`config.mk`:
```
export PLATFORM = asap7
export DESIGN_NAME = expr_string_check_flat
export DESIGN_NICKNAME = d
export VERILOG_FILES = /design/src/rtl/expr_string_check_if.sv /design/src/rtl/expr_string_check.sv /design/src/flat_wrapper.sv
export SDC_FILE = /design/constraint.sdc
export NUM_CORES = 1
export LEC_CHECK = 0
export BUFFER_PORTS_ARGS = -buffer_cell BUFx2_ASAP7_75t_R
export CAP_MARGIN = 20
export CORE_UTILIZATION = 40
export CORNER = WC
export CTS_CLUSTER_DIAMETER = 5
export DETAILED_ROUTE_END_ITERATION = 10
export HOLD_SLACK_MARGIN = 3.0
export PLACE_DENSITY_LB_ADDON = 0.3
export SYNTH_ARGS = -nofsm -noshare
export SYNTH_HDL_FRONTEND = slang
export SYNTH_SLANG_ARGS = --single-unit
```
`constraint.sdc`:
```
# times in ps, capacitances in fF
create_clock -name clk -period 610 [get_ports clk]
set_input_delay 61 -clock clk [delete_from_list [all_inputs] [get_ports clk]]
set_output_delay 61 -clock clk [all_outputs]
set_load 5 [all_outputs]
```
`src/rtl/expr_string_check_if.sv`:
```
// Character-stream bus for expr_string_check: master drives characters and restart,
// slave returns the registered verdict (out/err) and the running operand count.
interface expr_string_check_if #(
  parameter int CNT_W = 8
);
  logic             restart;
  logic             in_valid;
  logic [7:0]       in;
  logic             out;
  logic             err;
  logic [CNT_W-1:0] op_cnt;

  modport master (
    output restart, in_valid, in,
    input  out, err, op_cnt
  );

  modport slave (
    input  restart, in_valid, in,
    output out, err, op_cnt
  );
endinterface

```
`src/rtl/expr_string_check.sv`:
```
// Infix-expression recogniser over an ASCII stream; parentheses enabled by EXPR_PAREN_EN.
// Latency: 1 cycle (all outputs registered).
// Backpressure: none, one character accepted per valid cycle.
module expr_string_check #(
  parameter int MAX_DIGITS = 4,
  parameter int MAX_DEPTH  = 3,
  parameter int CNT_W      = 8
) (
  input  logic               clk,
  input  logic               clr_n,
  expr_string_check_if.slave bus
);

  typedef enum logic [1:0] {
    S_START = 2'd0,
    S_NUM   = 2'd1,
`ifdef EXPR_PAREN_EN
    S_CLOSE = 2'd2,
`endif
    S_ERR   = 2'd3
  } state_t;

  localparam logic [3:0] DIG_MAX = 4'(MAX_DIGITS);

  state_t           state, state_nxt;
  logic [3:0]       dig_cnt, dig_nxt;
  logic [CNT_W-1:0] op_cnt, op_nxt;
  logic             out_q, out_nxt;
  logic             err_q, err_nxt;
  logic             is_dig, is_op;

  assign is_dig = (bus.in >= 8'h30) && (bus.in <= 8'h39);
  assign is_op  = (bus.in == 8'h2B) || (bus.in == 8'h2D) ||
                  (bus.in == 8'h2A) || (bus.in == 8'h2F);

`ifdef EXPR_PAREN_EN
  localparam logic [3:0] DEPTH_MAX = 4'(MAX_DEPTH);

  logic [3:0] depth, depth_nxt;
  logic       is_open, is_close;

  assign is_open  = (bus.in == 8'h28);
  assign is_close = (bus.in == 8'h29);
`endif

  always_ff @(posedge clk or negedge clr_n) begin
    if (!clr_n) begin
      state   <= S_START;
      dig_cnt <= '0;
      op_cnt  <= '0;
      out_q   <= 1'b0;
      err_q   <= 1'b0;
`ifdef EXPR_PAREN_EN
      depth   <= '0;
`endif
    end else begin
      state   <= state_nxt;
      dig_cnt <= dig_nxt;
      op_cnt  <= op_nxt;
      out_q   <= out_nxt;
      err_q   <= err_nxt;
`ifdef EXPR_PAREN_EN
      depth   <= depth_nxt;
`endif
    end
  end

  always_comb begin
    state_nxt = state;
    dig_nxt   = dig_cnt;
    op_nxt    = op_cnt;
`ifdef EXPR_PAREN_EN
    depth_nxt = depth;
`endif
    if (bus.restart) begin
      state_nxt = S_START;
      dig_nxt   = '0;
      op_nxt    = '0;
`ifdef EXPR_PAREN_EN
      depth_nxt = '0;
`endif
    end else if (bus.in_valid) begin
      case (state)
        S_START: begin
          if (is_dig) begin
            state_nxt = S_NUM;
            dig_nxt   = 4'd1;
            if (op_cnt != '1) op_nxt = op_cnt + CNT_W'(1);
          end
`ifdef EXPR_PAREN_EN
          // An open at full depth falls through to the error branch.
          else if (is_open && depth != DEPTH_MAX) depth_nxt = depth + 4'd1;
`endif
          else state_nxt = S_ERR;
        end
        S_NUM: begin
          if (is_dig && dig_cnt != DIG_MAX) dig_nxt = dig_cnt + 4'd1;
          else if (is_op) state_nxt = S_START;
`ifdef EXPR_PAREN_EN
          else if (is_close && depth != 4'd0) begin
            state_nxt = S_CLOSE;
            depth_nxt = depth - 4'd1;
          end
`endif
          else state_nxt = S_ERR;
        end
`ifdef EXPR_PAREN_EN
        S_CLOSE: begin
          if (is_op) state_nxt = S_START;
          else if (is_close && depth != 4'd0) depth_nxt = depth - 4'd1;
          else state_nxt = S_ERR;
        end
`endif
        default: state_nxt = S_ERR;
      endcase
    end

`ifdef EXPR_PAREN_EN
    out_nxt = (state_nxt == S_NUM || state_nxt == S_CLOSE) && (depth_nxt == 4'd0);
`else
    out_nxt = (state_nxt == S_NUM);
`endif
    err_nxt = (state_nxt == S_ERR);
  end

  assign bus.out    = out_q;
  assign bus.err    = err_q;
  assign bus.op_cnt = op_cnt;

endmodule

```
`src/flat_wrapper.sv`:
```
// flat-port wrapper written by rule: the top's interface ports become plain ports
module expr_string_check_flat 
#(
  parameter int MAX_DIGITS = 4,
  parameter int MAX_DEPTH  = 3,
  parameter int CNT_W      = 8
)
  (clk, clr_n, bus_restart, bus_in_valid, bus_in, bus_out, bus_err, bus_op_cnt);
  expr_string_check_if #(.CNT_W(CNT_W)) bus_i ();
  input  logic clk;
  input  logic clr_n;
  input wire logic [$bits(bus_i.restart)-1:0] bus_restart;
  input wire logic [$bits(bus_i.in_valid)-1:0] bus_in_valid;
  input wire logic [$bits(bus_i.in)-1:0] bus_in;
  output wire logic [$bits(bus_i.out)-1:0] bus_out;
  output wire logic [$bits(bus_i.err)-1:0] bus_err;
  output wire logic [$bits(bus_i.op_cnt)-1:0] bus_op_cnt;
  assign bus_i.restart = bus_restart;
  assign bus_i.in_valid = bus_in_valid;
  assign bus_i.in = bus_in;
  assign bus_out = bus_i.out;
  assign bus_err = bus_i.err;
  assign bus_op_cnt = bus_i.op_cnt;
  expr_string_check #(.MAX_DIGITS(MAX_DIGITS), .MAX_DEPTH(MAX_DEPTH), .CNT_W(CNT_W)) u_core (.clk(clk), .clr_n(clr_n), .bus(bus_i));
endmodule
```
==> flow_summary_export.csv, run 1 <==
group,metric,value,unit
cells_and_area,fin_nets,168,
flow_run,maxCapViolCount,0,
cts,cts-root-buf,"BUFx2_ASAP7_75t_R",
cts,htree_num_levels,1,
drt,num_vias,1236,
global_routing,grt_pass1_wl,555,um
worst_setup_path,ff2ff_setup_slack,230,ps
global_routing,grt_overflow_total,0,
cts,tritoncts_clock_tree,"done",
pwr,internal_power,0.0256,mW
pwr,seq_power_share,38.6,%
pwr,p_sw,0.0131,mW
pwr,power-per-cell-area,2000,nW/um^2
floorplan,io-pin-count,22,
worst_setup_path,timing.rr.end,"u_core.bus.op_cnt[2]",
cts,post_cts.resized_instances,0,
global_routing,grt_max_degree,17,
placed_design,place.gp.congestion,0.496,
worst_setup_path,worstRegToRegCells,4,
placed_design,dpl.cell_count,194,
worst_setup_path,worst_setup_path_end_kind,"register",
timing,timing.fmax,2630,MHz
pwr,share_clk_of_total_power,41.8,%
drt,drt_first_pass_iters,2,
yosys,synth_seq_cells,16,
cts,tritoncts.num_buffers,3,
placed_design,place.port_buffers,21,
cells_and_area,mostFrequentLayoutCells,"BUFx2_ASAP7_75t_R, INVx1_ASAP7_75t_R, DFFASRHQNx1_ASAP7_75t_R, TIEHIx1_ASAP7_75t_R, OA21x2_ASAP7_75t_R",
worst_setup_path,path_cells,"AND3x1, AND5x2, AND5x1, AO21x2",
global_routing,total_routing_usage_gr,6.35,%
yosys,synth.yosys.warnings,1,
yosys,synthDominantAreaCellType,"DFFASRHQNx1_ASAP7_75t_R",
placed_design,detailed_place_hpwl,254,um
yosys,synthesis.area,15.8,sq um
worst_setup_path,worst_r2r_startpoint,"u_core.state[1]",
drt,ant_nets,0,
timing,final_min_period_over_clock_period,62.3,%
status,run_status,"complete, no violations",
drt,detail_route.wirelength,315,um
yosys,netlist_top_cells_area,"DFFASRHQNx1_ASAP7_75t_R, INVx1_ASAP7_75t_R, OA21x2_ASAP7_75t_R",
min_path,min_path_type,"primary input to asynchronous set/reset pin",
drt,routedWlPerCell,1.58,um
cells_and_area,most_common_library_cell_in_the_layout_ignoring_fill_and_taps,"BUFx2_ASAP7_75t_R",
yosys,synth-seq-area-share,38.4,%
timing,slew_headroom,63.3,%
timing,skew,4.89,ps
timing,finalHoldViolCount,0,
yosys,netlist.area_leader.share,38.4,%
drt,route.detailed.vias_per_inst,6.21,
pwr,comb_power_share,19.5,%
cts,clkTransAtPathRegs,46,ps
cells_and_area,area_delta_synth_final,23.1,%
cts,cts.sinks,16,
timing,fin_crit,380,ps
worst_setup_path,critical_path.slowest_cell,"DFFASRHQNx1_ASAP7_75t_R",
cells_and_area,insertedDiodeCount,0,
floorplan,die_h,8.28,um
timing,grt_setup_unrepaired,"no",
floorplan,dieWidth,8.28,um
floorplan,initial_core_util,42.8,%
timing,finalSetupViolCount,0,
cts,clk_path_buf_depth,2,
timing,final_max_slew_viol_count,0,
pwr,power.leakage,187,nW
pwr,vdd_drop_max,0.805,mV
floorplan,fp.dieArea,68.6,sq um
global_routing,grt_pass1_vias,1242,
yosys,synthDistinctLibCells,29,
floorplan,core-area,36.9,sq um
worst_setup_path,setup_crit_path_kind,"register to register",
cts,worstSkewPairLatency,66,ps
worst_setup_path,cp-start-kind,"register",
worst_setup_path,max_stage_delay,128,ps
timing,max_slew.worst_pin.slew,118,ps
drt,1st_iter_drt_viols,23,
timing,tns,0,ps
pwr,switching_share,33.8,%
yosys,syn_area_per_cell,0.134,sq um
cells_and_area,final_cell_count_no_fill,199,
floorplan,floorplan.rows,22,
worst_setup_path,arrival,424,ps
worst_setup_path,worst-path-max-fanout,8,
cells_and_area,post_route_cells_drive_above_1_share,32.9,%
worst_setup_path,required,655,ps
drt,remaining_drc_errors,0,
yosys,synth_cells,118,
-- cell usage after synthesis --
master,n
AND2x2_ASAP7_75t_R,4
AND3x1_ASAP7_75t_R,3
AND3x2_ASAP7_75t_R,2
AND4x1_ASAP7_75t_R,4
AND5x1_ASAP7_75t_R,5
AND5x2_ASAP7_75t_R,1
AO21x1_ASAP7_75t_R,6
AO21x2_ASAP7_75t_R,1
AO32x1_ASAP7_75t_R,2
AOI211x1_ASAP7_75t_R,1
AOI21x1_ASAP7_75t_R,2
BUFx2_ASAP7_75t_R,4
DFFASRHQNx1_ASAP7_75t_R,16
INVx1_ASAP7_75t_R,21
NAND2x1_ASAP7_75t_R,4
NAND3x1_ASAP7_75t_R,1
NOR2x1_ASAP7_75t_R,4
NOR3x1_ASAP7_75t_R,3
OA211x2_ASAP7_75t_R,2
OA21x2_ASAP7_75t_R,8
OA31x2_ASAP7_75t_R,3
OAI21x1_ASAP7_75t_R,2
OR2x2_ASAP7_75t_R,2
OR3x1_ASAP7_75t_R,7
OR4x1_ASAP7_75t_R,2
OR4x2_ASAP7_75t_R,1
OR5x1_ASAP7_75t_R,5
OR5x2_ASAP7_75t_R,1
TIEHIx1_ASAP7_75t_R,1
-- layout make-up --
| cell class | instances | area (sq um) |
|---|---|---|
| fillers | 211 | 17.5 |
| multi-input cells | 76 | 8.47 |
| flip-flops and latches | 16 | 6.07 |
| repair buffers | 22 | 1.60 |
| well taps | 44 | 1.28 |
| inverters | 21 | 0.919 |
| tie cells | 16 | 0.700 |
| clock buffers | 4 | 0.394 |
-- worst max-delay path: cells and delay by family, from the launching register on --
kind	cells	cell delay [ps]
AND/OR/NAND/NOR	3	203
flip-flops	1	128
AO/OA/AOI/OAI	1	26
-- per-layer routing --
| layer | routed length, um | part of all wire, % | GRT usage [%] | up-vias |
|---|---|---|---|---|
| M7 | 0 | 0 | 0 | - |
| M6 | 0 | 0 | 0 | 0 |
| M5 | 7 | 2.2 | 1.92 | 0 |
| M4 | 32 | 10 | 2.62 | 10 |
| M3 | 168 | 53 | 13.9 | 70 |
| M2 | 107 | 34 | 12.3 | 668 |
| M1 | - | - | - | 488 |
-- worst max path at each step --
stage	start	end	depth (start not counted)
floorplan	u_core.state[1]	u_core.bus.op_cnt[2]	4
global placement	u_core.state[1]	u_core.bus.op_cnt[2]	4
detailed placement	u_core.state[1]	u_core.bus.op_cnt[2]	4
CTS	u_core.state[1]	u_core.bus.op_cnt[2]	4
global route	u_core.state[1]	u_core.bus.op_cnt[2]	4
finish	u_core.state[1]	u_core.bus.op_cnt[2]	4
-- repair_timing --
action                                 4_1_cts  5_1_grt
setup buffers                                0        0
setup endpoints to repair                    0        0
hold buffers                                 1        0
endpoints found under the hold margin       16        0
-- power by group through the flow --
stage                     clock, mW  combinational (mW)  sequential, mW
after floorplan                   0             0.00502          0.0154
after global placement            0             0.00740          0.0155
after detailed placement          0             0.00749          0.0155
after CTS                    0.0166             0.00758          0.0150
after global routing         0.0174             0.00802          0.0150
final                        0.0163             0.00759          0.0150
-- kinds of logic after synthesis --
group           after synthesis  synth area share [%]
simple gates                 49                  33.3
compound gates               27                  20.3
buf+inv                      25                  7.66
flops                        16                  38.4
other cells                   1                 0.277
-- state kept, by name, indices dropped and copies added, names as in the netlist --
name and count:
u_core.state 2, u_core.bus.out 1, u_core.bus.op_cnt 8, u_core.dig_cnt 4, u_core.bus.err 1
-- metrics by stage --
stage | total power, mW | cell area, sq um | util (%) | hold WS (ps) | worst slack [ps]
after floorplan | 0.0204 | 16.4 | - | 32.8 | 257
after global placement | 0.0229 | 19.0 | 51.4 | 82.7 | 238
after detailed placement | 0.0230 | 19.0 | 51.4 | 82.5 | 237
after CTS | 0.0392 | 19.4 | 52.7 | 20.2 | 232
after global routing | 0.0405 | 19.4 | 52.7 | 19.0 | 224
final | 0.0389 | 19.4 | 52.7 | 18.6 | 230
(Power assumes the default switching activity.)
==> run 2: changes to the inputs <==
==> constraint.sdc (replaced) <==
# times in ps, capacitances in fF
create_clock -name clk -period 310 [get_ports clk]
set_input_delay 31 -clock clk [delete_from_list [all_inputs] [get_ports clk]]
set_output_delay 31 -clock clk [all_outputs]
set_load 5 [all_outputs]
==> flow_summary_export.csv, run 2 (synthesis gave the netlist of run 1 again) <==
group,metric,value,unit
status,run_status,"finished, violations left",
status,violations,"negative setup slack",
timing,final_max_slew_viol_count,0,
timing,slew_headroom,66.7,%
cells_and_area,mostFrequentLayoutCells,"BUFx2_ASAP7_75t_R, DFFASRHQNx1_ASAP7_75t_R, TIEHIx1_ASAP7_75t_R",
drt,drt_first_pass_iters,2,
timing,final_min_period_over_clock_period,113,%
floorplan,io-pin-count,22,
cts,cts.sinks,16,
cts,htree_num_levels,1,
timing,grt_setup_unrepaired,"yes",
cells_and_area,largestRegisters,"u_core.bus.op_cnt x8, u_core.dig_cnt x4, u_core.state x2",
placed_design,place.gp.congestion,0.494,
cells_and_area,fin_nets,203,
worst_setup_path,ff2ff_setup_slack,-41,ps
drt,detail_route.wirelength,350,um
worst_setup_path,cp_top_family,"simple AND/OR/NAND/NOR gates",
flow_run,maxCapViolCount,0,
timing,timing.fmax,2850,MHz
cells_and_area,largest_register_ff_count,8,
cells_and_area,final_design_area_no_fill,23.0,sq um
cells_and_area,most_common_library_cell_in_the_layout_ignoring_fill_and_taps,"BUFx2_ASAP7_75t_R",
global_routing,grt_max_degree,17,
worst_setup_path,arrival,395,ps
timing,finalSetupViolCount,15,
timing,fin_crit,351,ps
placed_design,detailed_place_hpwl,272,um
worst_setup_path,worstRegToRegCells,4,
drt,remaining_drc_errors,0,
worst_setup_path,worst-path-max-fanout,8,
global_routing,total_routing_usage_gr,6.65,%
cts,clk_path_buf_depth,2,
worst_setup_path,worst_setup_path_end_kind,"register",
pwr,power-per-cell-area,3490,nW/um^2
cells_and_area,post_route_cells_drive_above_1_share,49.5,%
min_path,min_path_type,"primary input to asynchronous set/reset pin",
floorplan,floorplan.rows,22,
worst_setup_path,setup_crit_path_kind,"register to register",
timing,max_slew.worst_pin.slew,106,ps
pwr,power.leakage,277,nW
placed_design,place.port_buffers,21,
drt,routedWlPerCell,1.50,um
worst_setup_path,critical_path.slowest_cell,"DFFASRHQNx1_ASAP7_75t_R",
worst_setup_path,path_cells,"AND3x1, AND5x2, AND5x1, AO21x2",
drt,route.detailed.vias_per_inst,6.05,
cts,tritoncts_clock_tree,"done",
worst_setup_path,timing.rr.end,"u_core.bus.op_cnt[2]",
placed_design,place_ws,-34.9,ps
timing,skew,6.10,ps
cts,cts-root-buf,"BUFx2_ASAP7_75t_R",
placed_design,placed_area,21.1,sq um
floorplan,die_h,8.28,um
worst_setup_path,crit_cells,4,
worst_setup_path,cp-start-kind,"register",
floorplan,core-area,36.9,sq um
global_routing,grt_pass1_wl,591,um
cts,tritoncts.num_buffers,3,
global_routing,grt_pass1_vias,1388,
worst_setup_path,required,354,ps
cts,clkTransAtPathRegs,45,ps
worst_setup_path,worst_r2r_startpoint,"u_core.state[1]",
cells_and_area,largest-register,"u_core.bus.op_cnt",
pwr,vdd_drop_max,1.51,mV
cells_and_area,insertedDiodeCount,0,
worst_setup_path,cp.buffers_inverters,0,
drt,num_vias,1416,
floorplan,fp.dieArea,68.6,sq um
drt,1st_iter_drt_viols,18,
cts,worstSkewPairLatency,65,ps
worst_setup_path,max_stage_delay,117,ps
drt,ant_nets,0,
timing,finalWorstSetupSlack,-41.2,ps
floorplan,initial_core_util,42.8,%
global_routing,grt_overflow_total,0,
timing,finalHoldViolCount,0,
cells_and_area,area_delta_synth_final,45.8,%
floorplan,dieWidth,8.28,um
## run 2: cell types whose count changed in the layout (fill, tap and decap cells not counted)
cell / delta
INVx1_ASAP7_75t_R: -6
AND5x1_ASAP7_75t_R: -2
AND5x2_ASAP7_75t_R: +2
BUFx3_ASAP7_75t_R: +12
BUFx12f_ASAP7_75t_R: +1
INVx2_ASAP7_75t_R: +5
BUFx6f_ASAP7_75t_R: +3
INVx3_ASAP7_75t_R: +1
BUFx2_ASAP7_75t_R: +19
## run 2: cell type report
class,instances,area [sq um]
Timing Repair Buffer,57,4.74
Multi-Input combinational cell,76,8.82
Sequential cell,16,6.07
Inverter,21,1.02
Tie cell,16,0.700
Clock buffer,4,0.394
Fill cell,192,13.9
Tap cell,44,1.28
## run 2: routing by layer
metal | GRT usage [%] | routed length [um] | vias to the layer above
M3 | 13.7 | 173 | 77
M2 | 14.1 | 124 | 759
M6 | 0 | 0 | 0
M1 | - | - | 558
M4 | 1.65 | 32 | 22
M7 | 0 | 0 | -
M5 | 2.88 | 20 | 0
## run 2: what timing repair did
action | in CTS | in global routing
endpoints found under the hold margin | 19 | 0
setup buffers | 6 | 3
endpoints found under the setup margin | 16 | 22
pin swaps | 19 | 4
hold buffers | 3 | 0
gates resized for setup | 18 | 8
## run 2: worst min-delay path: cells and delay by family
family	cells	cell delay [ps]
buf+inv	3	102
## run 2: metrics by stage
stage	hold WS (ps)	std cells	TNS, ps	utilization, %	total power, mW
3_5_place_dp	52.8	218	-237	57.3	0.0475
3_3_place_gp	51.5	218	-195	57.3	0.0473
4_1_cts	14.6	231	-281	61.1	0.0803
5_1_grt	11.9	234	-489	62.4	0.0841
2_1_floorplan	2.75	133	-206	-	0.0403
6_report	13.4	234	-353	62.4	0.0804
## run 2: how the worst max path moves through the flow
stage | from | end | slack, ps
global route | u_core.state[1] | u_core.bus.op_cnt[2] | -50
finish | u_core.state[1] | u_core.bus.op_cnt[2] | -41
floorplan | u_core.bus.op_cnt[2] | u_core.bus.op_cnt[3] | -36
detailed placement | u_core.state[1] | u_core.bus.op_cnt[2] | -35
global placement | u_core.state[1] | u_core.bus.op_cnt[2] | -29
CTS | u_core.state[1] | u_core.bus.op_cnt[2] | -35
## run 2: power breakdown
group,total (mW),internal [mW],switching (mW)
combinational,0.0199,0.00882,0.0108
clock,0.0313,0.0162,0.0150
sequential,0.0293,0.0285,0.000729
==> run 3: changes to the inputs <==
--- a/config.mk
+++ b/config.mk
@@ -9,6 +9,7 @@
 export CAP_MARGIN = 20
 export CORE_UTILIZATION = 40
 export CORNER = WC
+export CTS_BUF_LIST = BUFx4_ASAP7_75t_R BUFx8_ASAP7_75t_R BUFx16f_ASAP7_75t_R
 export CTS_CLUSTER_DIAMETER = 5
 export DETAILED_ROUTE_END_ITERATION = 10
 export HOLD_SLACK_MARGIN = 3.0
==> flow_summary_export.csv, run 3 (synthesis gave the netlist of run 1 again) <==
group,metric,value,unit
drt,1st_iter_drt_viols,10,
global_routing,grt_pass1_wl,585,um
placed_design,place.port_buffers,21,
timing,final_min_period_over_clock_period,113,%
cts,worstSkewPairLatency,72,ps
min_path,min_path_type,"primary input to register",
cts,htree_num_levels,1,
worst_setup_path,setup_crit_path_kind,"register to register",
global_routing,grt_overflow_total,0,
floorplan,fp.dieArea,68.6,sq um
cts,clk_path_buf_depth,2,
flow_run,maxCapViolCount,0,
cells_and_area,largest-register,"u_core.bus.op_cnt",
cells_and_area,insertedDiodeCount,0,
timing,slew_headroom,66.8,%
drt,drt_first_pass_iters,2,
min_path,holdPathEnd,"u_core.dig_cnt[0]",
timing,final_max_slew_viol_count,0,
drt,route.detailed.vias_per_inst,6.08,
min_path,worst_hold_path.num_cells,3,
global_routing,grt_pass1_vias,1359,
cts,clkTransAtPathRegs,29,ps
pwr,power.leakage,283,nW
worst_setup_path,timing.rr.end,"u_core.bus.op_cnt[2]",
floorplan,io-pin-count,22,
global_routing,total_routing_usage_gr,6.64,%
floorplan,die_h,8.28,um
worst_setup_path,cp-start-kind,"register",
timing,timing.fmax,2860,MHz
pwr,total_power,0.0860,mW
floorplan,dieWidth,8.28,um
timing,skew,3.30,ps
cells_and_area,largest_register_ff_count,8,
drt,remaining_drc_errors,0,
drt,num_vias,1417,
worst_setup_path,arrival,421,ps
worst_setup_path,worst_setup_path_end_kind,"register",
status,violations,"negative setup slack",
status,run_status,"finished, violations left",
timing,fin_crit,350,ps
floorplan,floorplan.rows,22,
cts,tritoncts.num_buffers,3,
timing,grt_setup_unrepaired,"yes",
cells_and_area,final_cell_count_no_fill,233,
global_routing,grt_max_degree,17,
worst_setup_path,ff2ff_setup_slack,-40,ps
placed_design,place.gp.congestion,0.494,
floorplan,initial_core_util,42.8,%
cells_and_area,fin_nets,202,
cells_and_area,most_common_library_cell_in_the_layout_ignoring_fill_and_taps,"BUFx2_ASAP7_75t_R",
timing,finalWorstSetupSlack,-40.2,ps
worst_setup_path,worstRegToRegCells,4,
min_path,worstHoldStart,"bus_restart",
timing,max_slew.worst_pin.slew,106,ps
cells_and_area,area_delta_synth_final,46.4,%
cts,cts-root-buf,"BUFx4_ASAP7_75t_R",
worst_setup_path,worst_r2r_startpoint,"u_core.state[1]",
pwr,vdd_drop_max,1.84,mV
timing,finalHoldViolCount,0,
placed_design,dpl.cell_count,218,
cts,cts.sinks,16,
pwr,power-per-cell-area,3720,nW/um^2
worst_setup_path,worst-path-max-fanout,6,
timing,hold_ws,9.08,ps
timing,finalSetupViolCount,14,
drt,ant_nets,0,
cells_and_area,mostFrequentLayoutCells,"BUFx2_ASAP7_75t_R, DFFASRHQNx1_ASAP7_75t_R, TIEHIx1_ASAP7_75t_R",
placed_design,place_ws,-34.9,ps
cts,tritoncts_clock_tree,"done",
cells_and_area,largestRegisters,"u_core.bus.op_cnt x8, u_core.dig_cnt x4, u_core.state x2",
worst_setup_path,required,380,ps
drt,detail_route.wirelength,348,um
cells_and_area,post_route_cells_drive_above_1_share,49.2,%
drt,routedWlPerCell,1.49,um
floorplan,core-area,36.9,sq um
placed_design,detailed_place_hpwl,272,um
run 3: changes by cell type in the layout (fill, tap and decap cells not counted):
cell / delta
BUFx2_ASAP7_75t_R: -6
BUFx3_ASAP7_75t_R: +2
BUFx4_ASAP7_75t_R: +3
AND2x2_ASAP7_75t_R: -1
INVx2_ASAP7_75t_R: +1
INVx3_ASAP7_75t_R: -1
AND2x4_ASAP7_75t_R: +1
run 3: final cells by class:
class | count | area [sq um]
Fill cell | 192 | 13.8
Multi-Input combinational cell | 76 | 8.88
Sequential cell | 16 | 6.07
Timing Repair Buffer | 56 | 4.69
Tap cell | 44 | 1.28
Inverter | 21 | 1.01
Tie cell | 16 | 0.700
Clock buffer | 4 | 0.481
run 3: worst max-delay path by stage:
stage	startpoint	endpoint	cells after the start
after floorplan	u_core.bus.op_cnt[2]	u_core.bus.op_cnt[3]	4
after global placement	u_core.state[1]	u_core.bus.op_cnt[2]	4
after detailed placement	u_core.state[1]	u_core.bus.op_cnt[2]	4
after CTS	u_core.state[1]	u_core.bus.op_cnt[2]	4
after global routing	u_core.state[1]	u_core.bus.op_cnt[2]	4
final	u_core.state[1]	u_core.bus.op_cnt[2]	4
run 3: repair_timing:
item | in CTS | in global routing
hold endpoints to repair | 19 | 0
setup buffers | 5 | 3
pin swaps | 10 | 6
hold buffers | 3 | 0
gates resized for setup | 18 | 8
setup endpoints to repair | 16 | 22
run 3: critical path, cell delays in order (launching register included):
cell,delay [ps]
DFFASRHQNx1_ASAP7_75t_R,112
NAND2x1_ASAP7_75t_R,30
OR5x1_ASAP7_75t_R,95
OR4x1_ASAP7_75t_R,71
AO21x2_ASAP7_75t_R,40
run 3: where the power goes:
part	switching (mW)	total (mW)	leakage, nW	internal [mW]
clock network	0.0151	0.0372	8.25	0.0221
logic	0.0106	0.0193	244	0.00850
registers	0.000742	0.0295	30.1	0.0287
run 3: per-layer routing:
layer	global-route usage, %	vias up	wire (um)
M3	13.5	77	171
M1	-	556	-
M2	13.9	762	126
M5	3.45	0	22
M6	0	0	0
M4	1.58	22	27
M7	0	-	0
run 3: metrics by stage:
| stage | util [%] | TNS (ps) | area [sq um] |
|---|---|---|---|
| after global routing | 62.6 | -441 | 23.1 |
| after global placement | 57.3 | -195 | 21.1 |
| final | 62.6 | -323 | 23.1 |
| after floorplan | - | -206 | 16.8 |
| after CTS | 61.3 | -248 | 22.6 |
| after detailed placement | 57.3 | -237 | 21.1 |
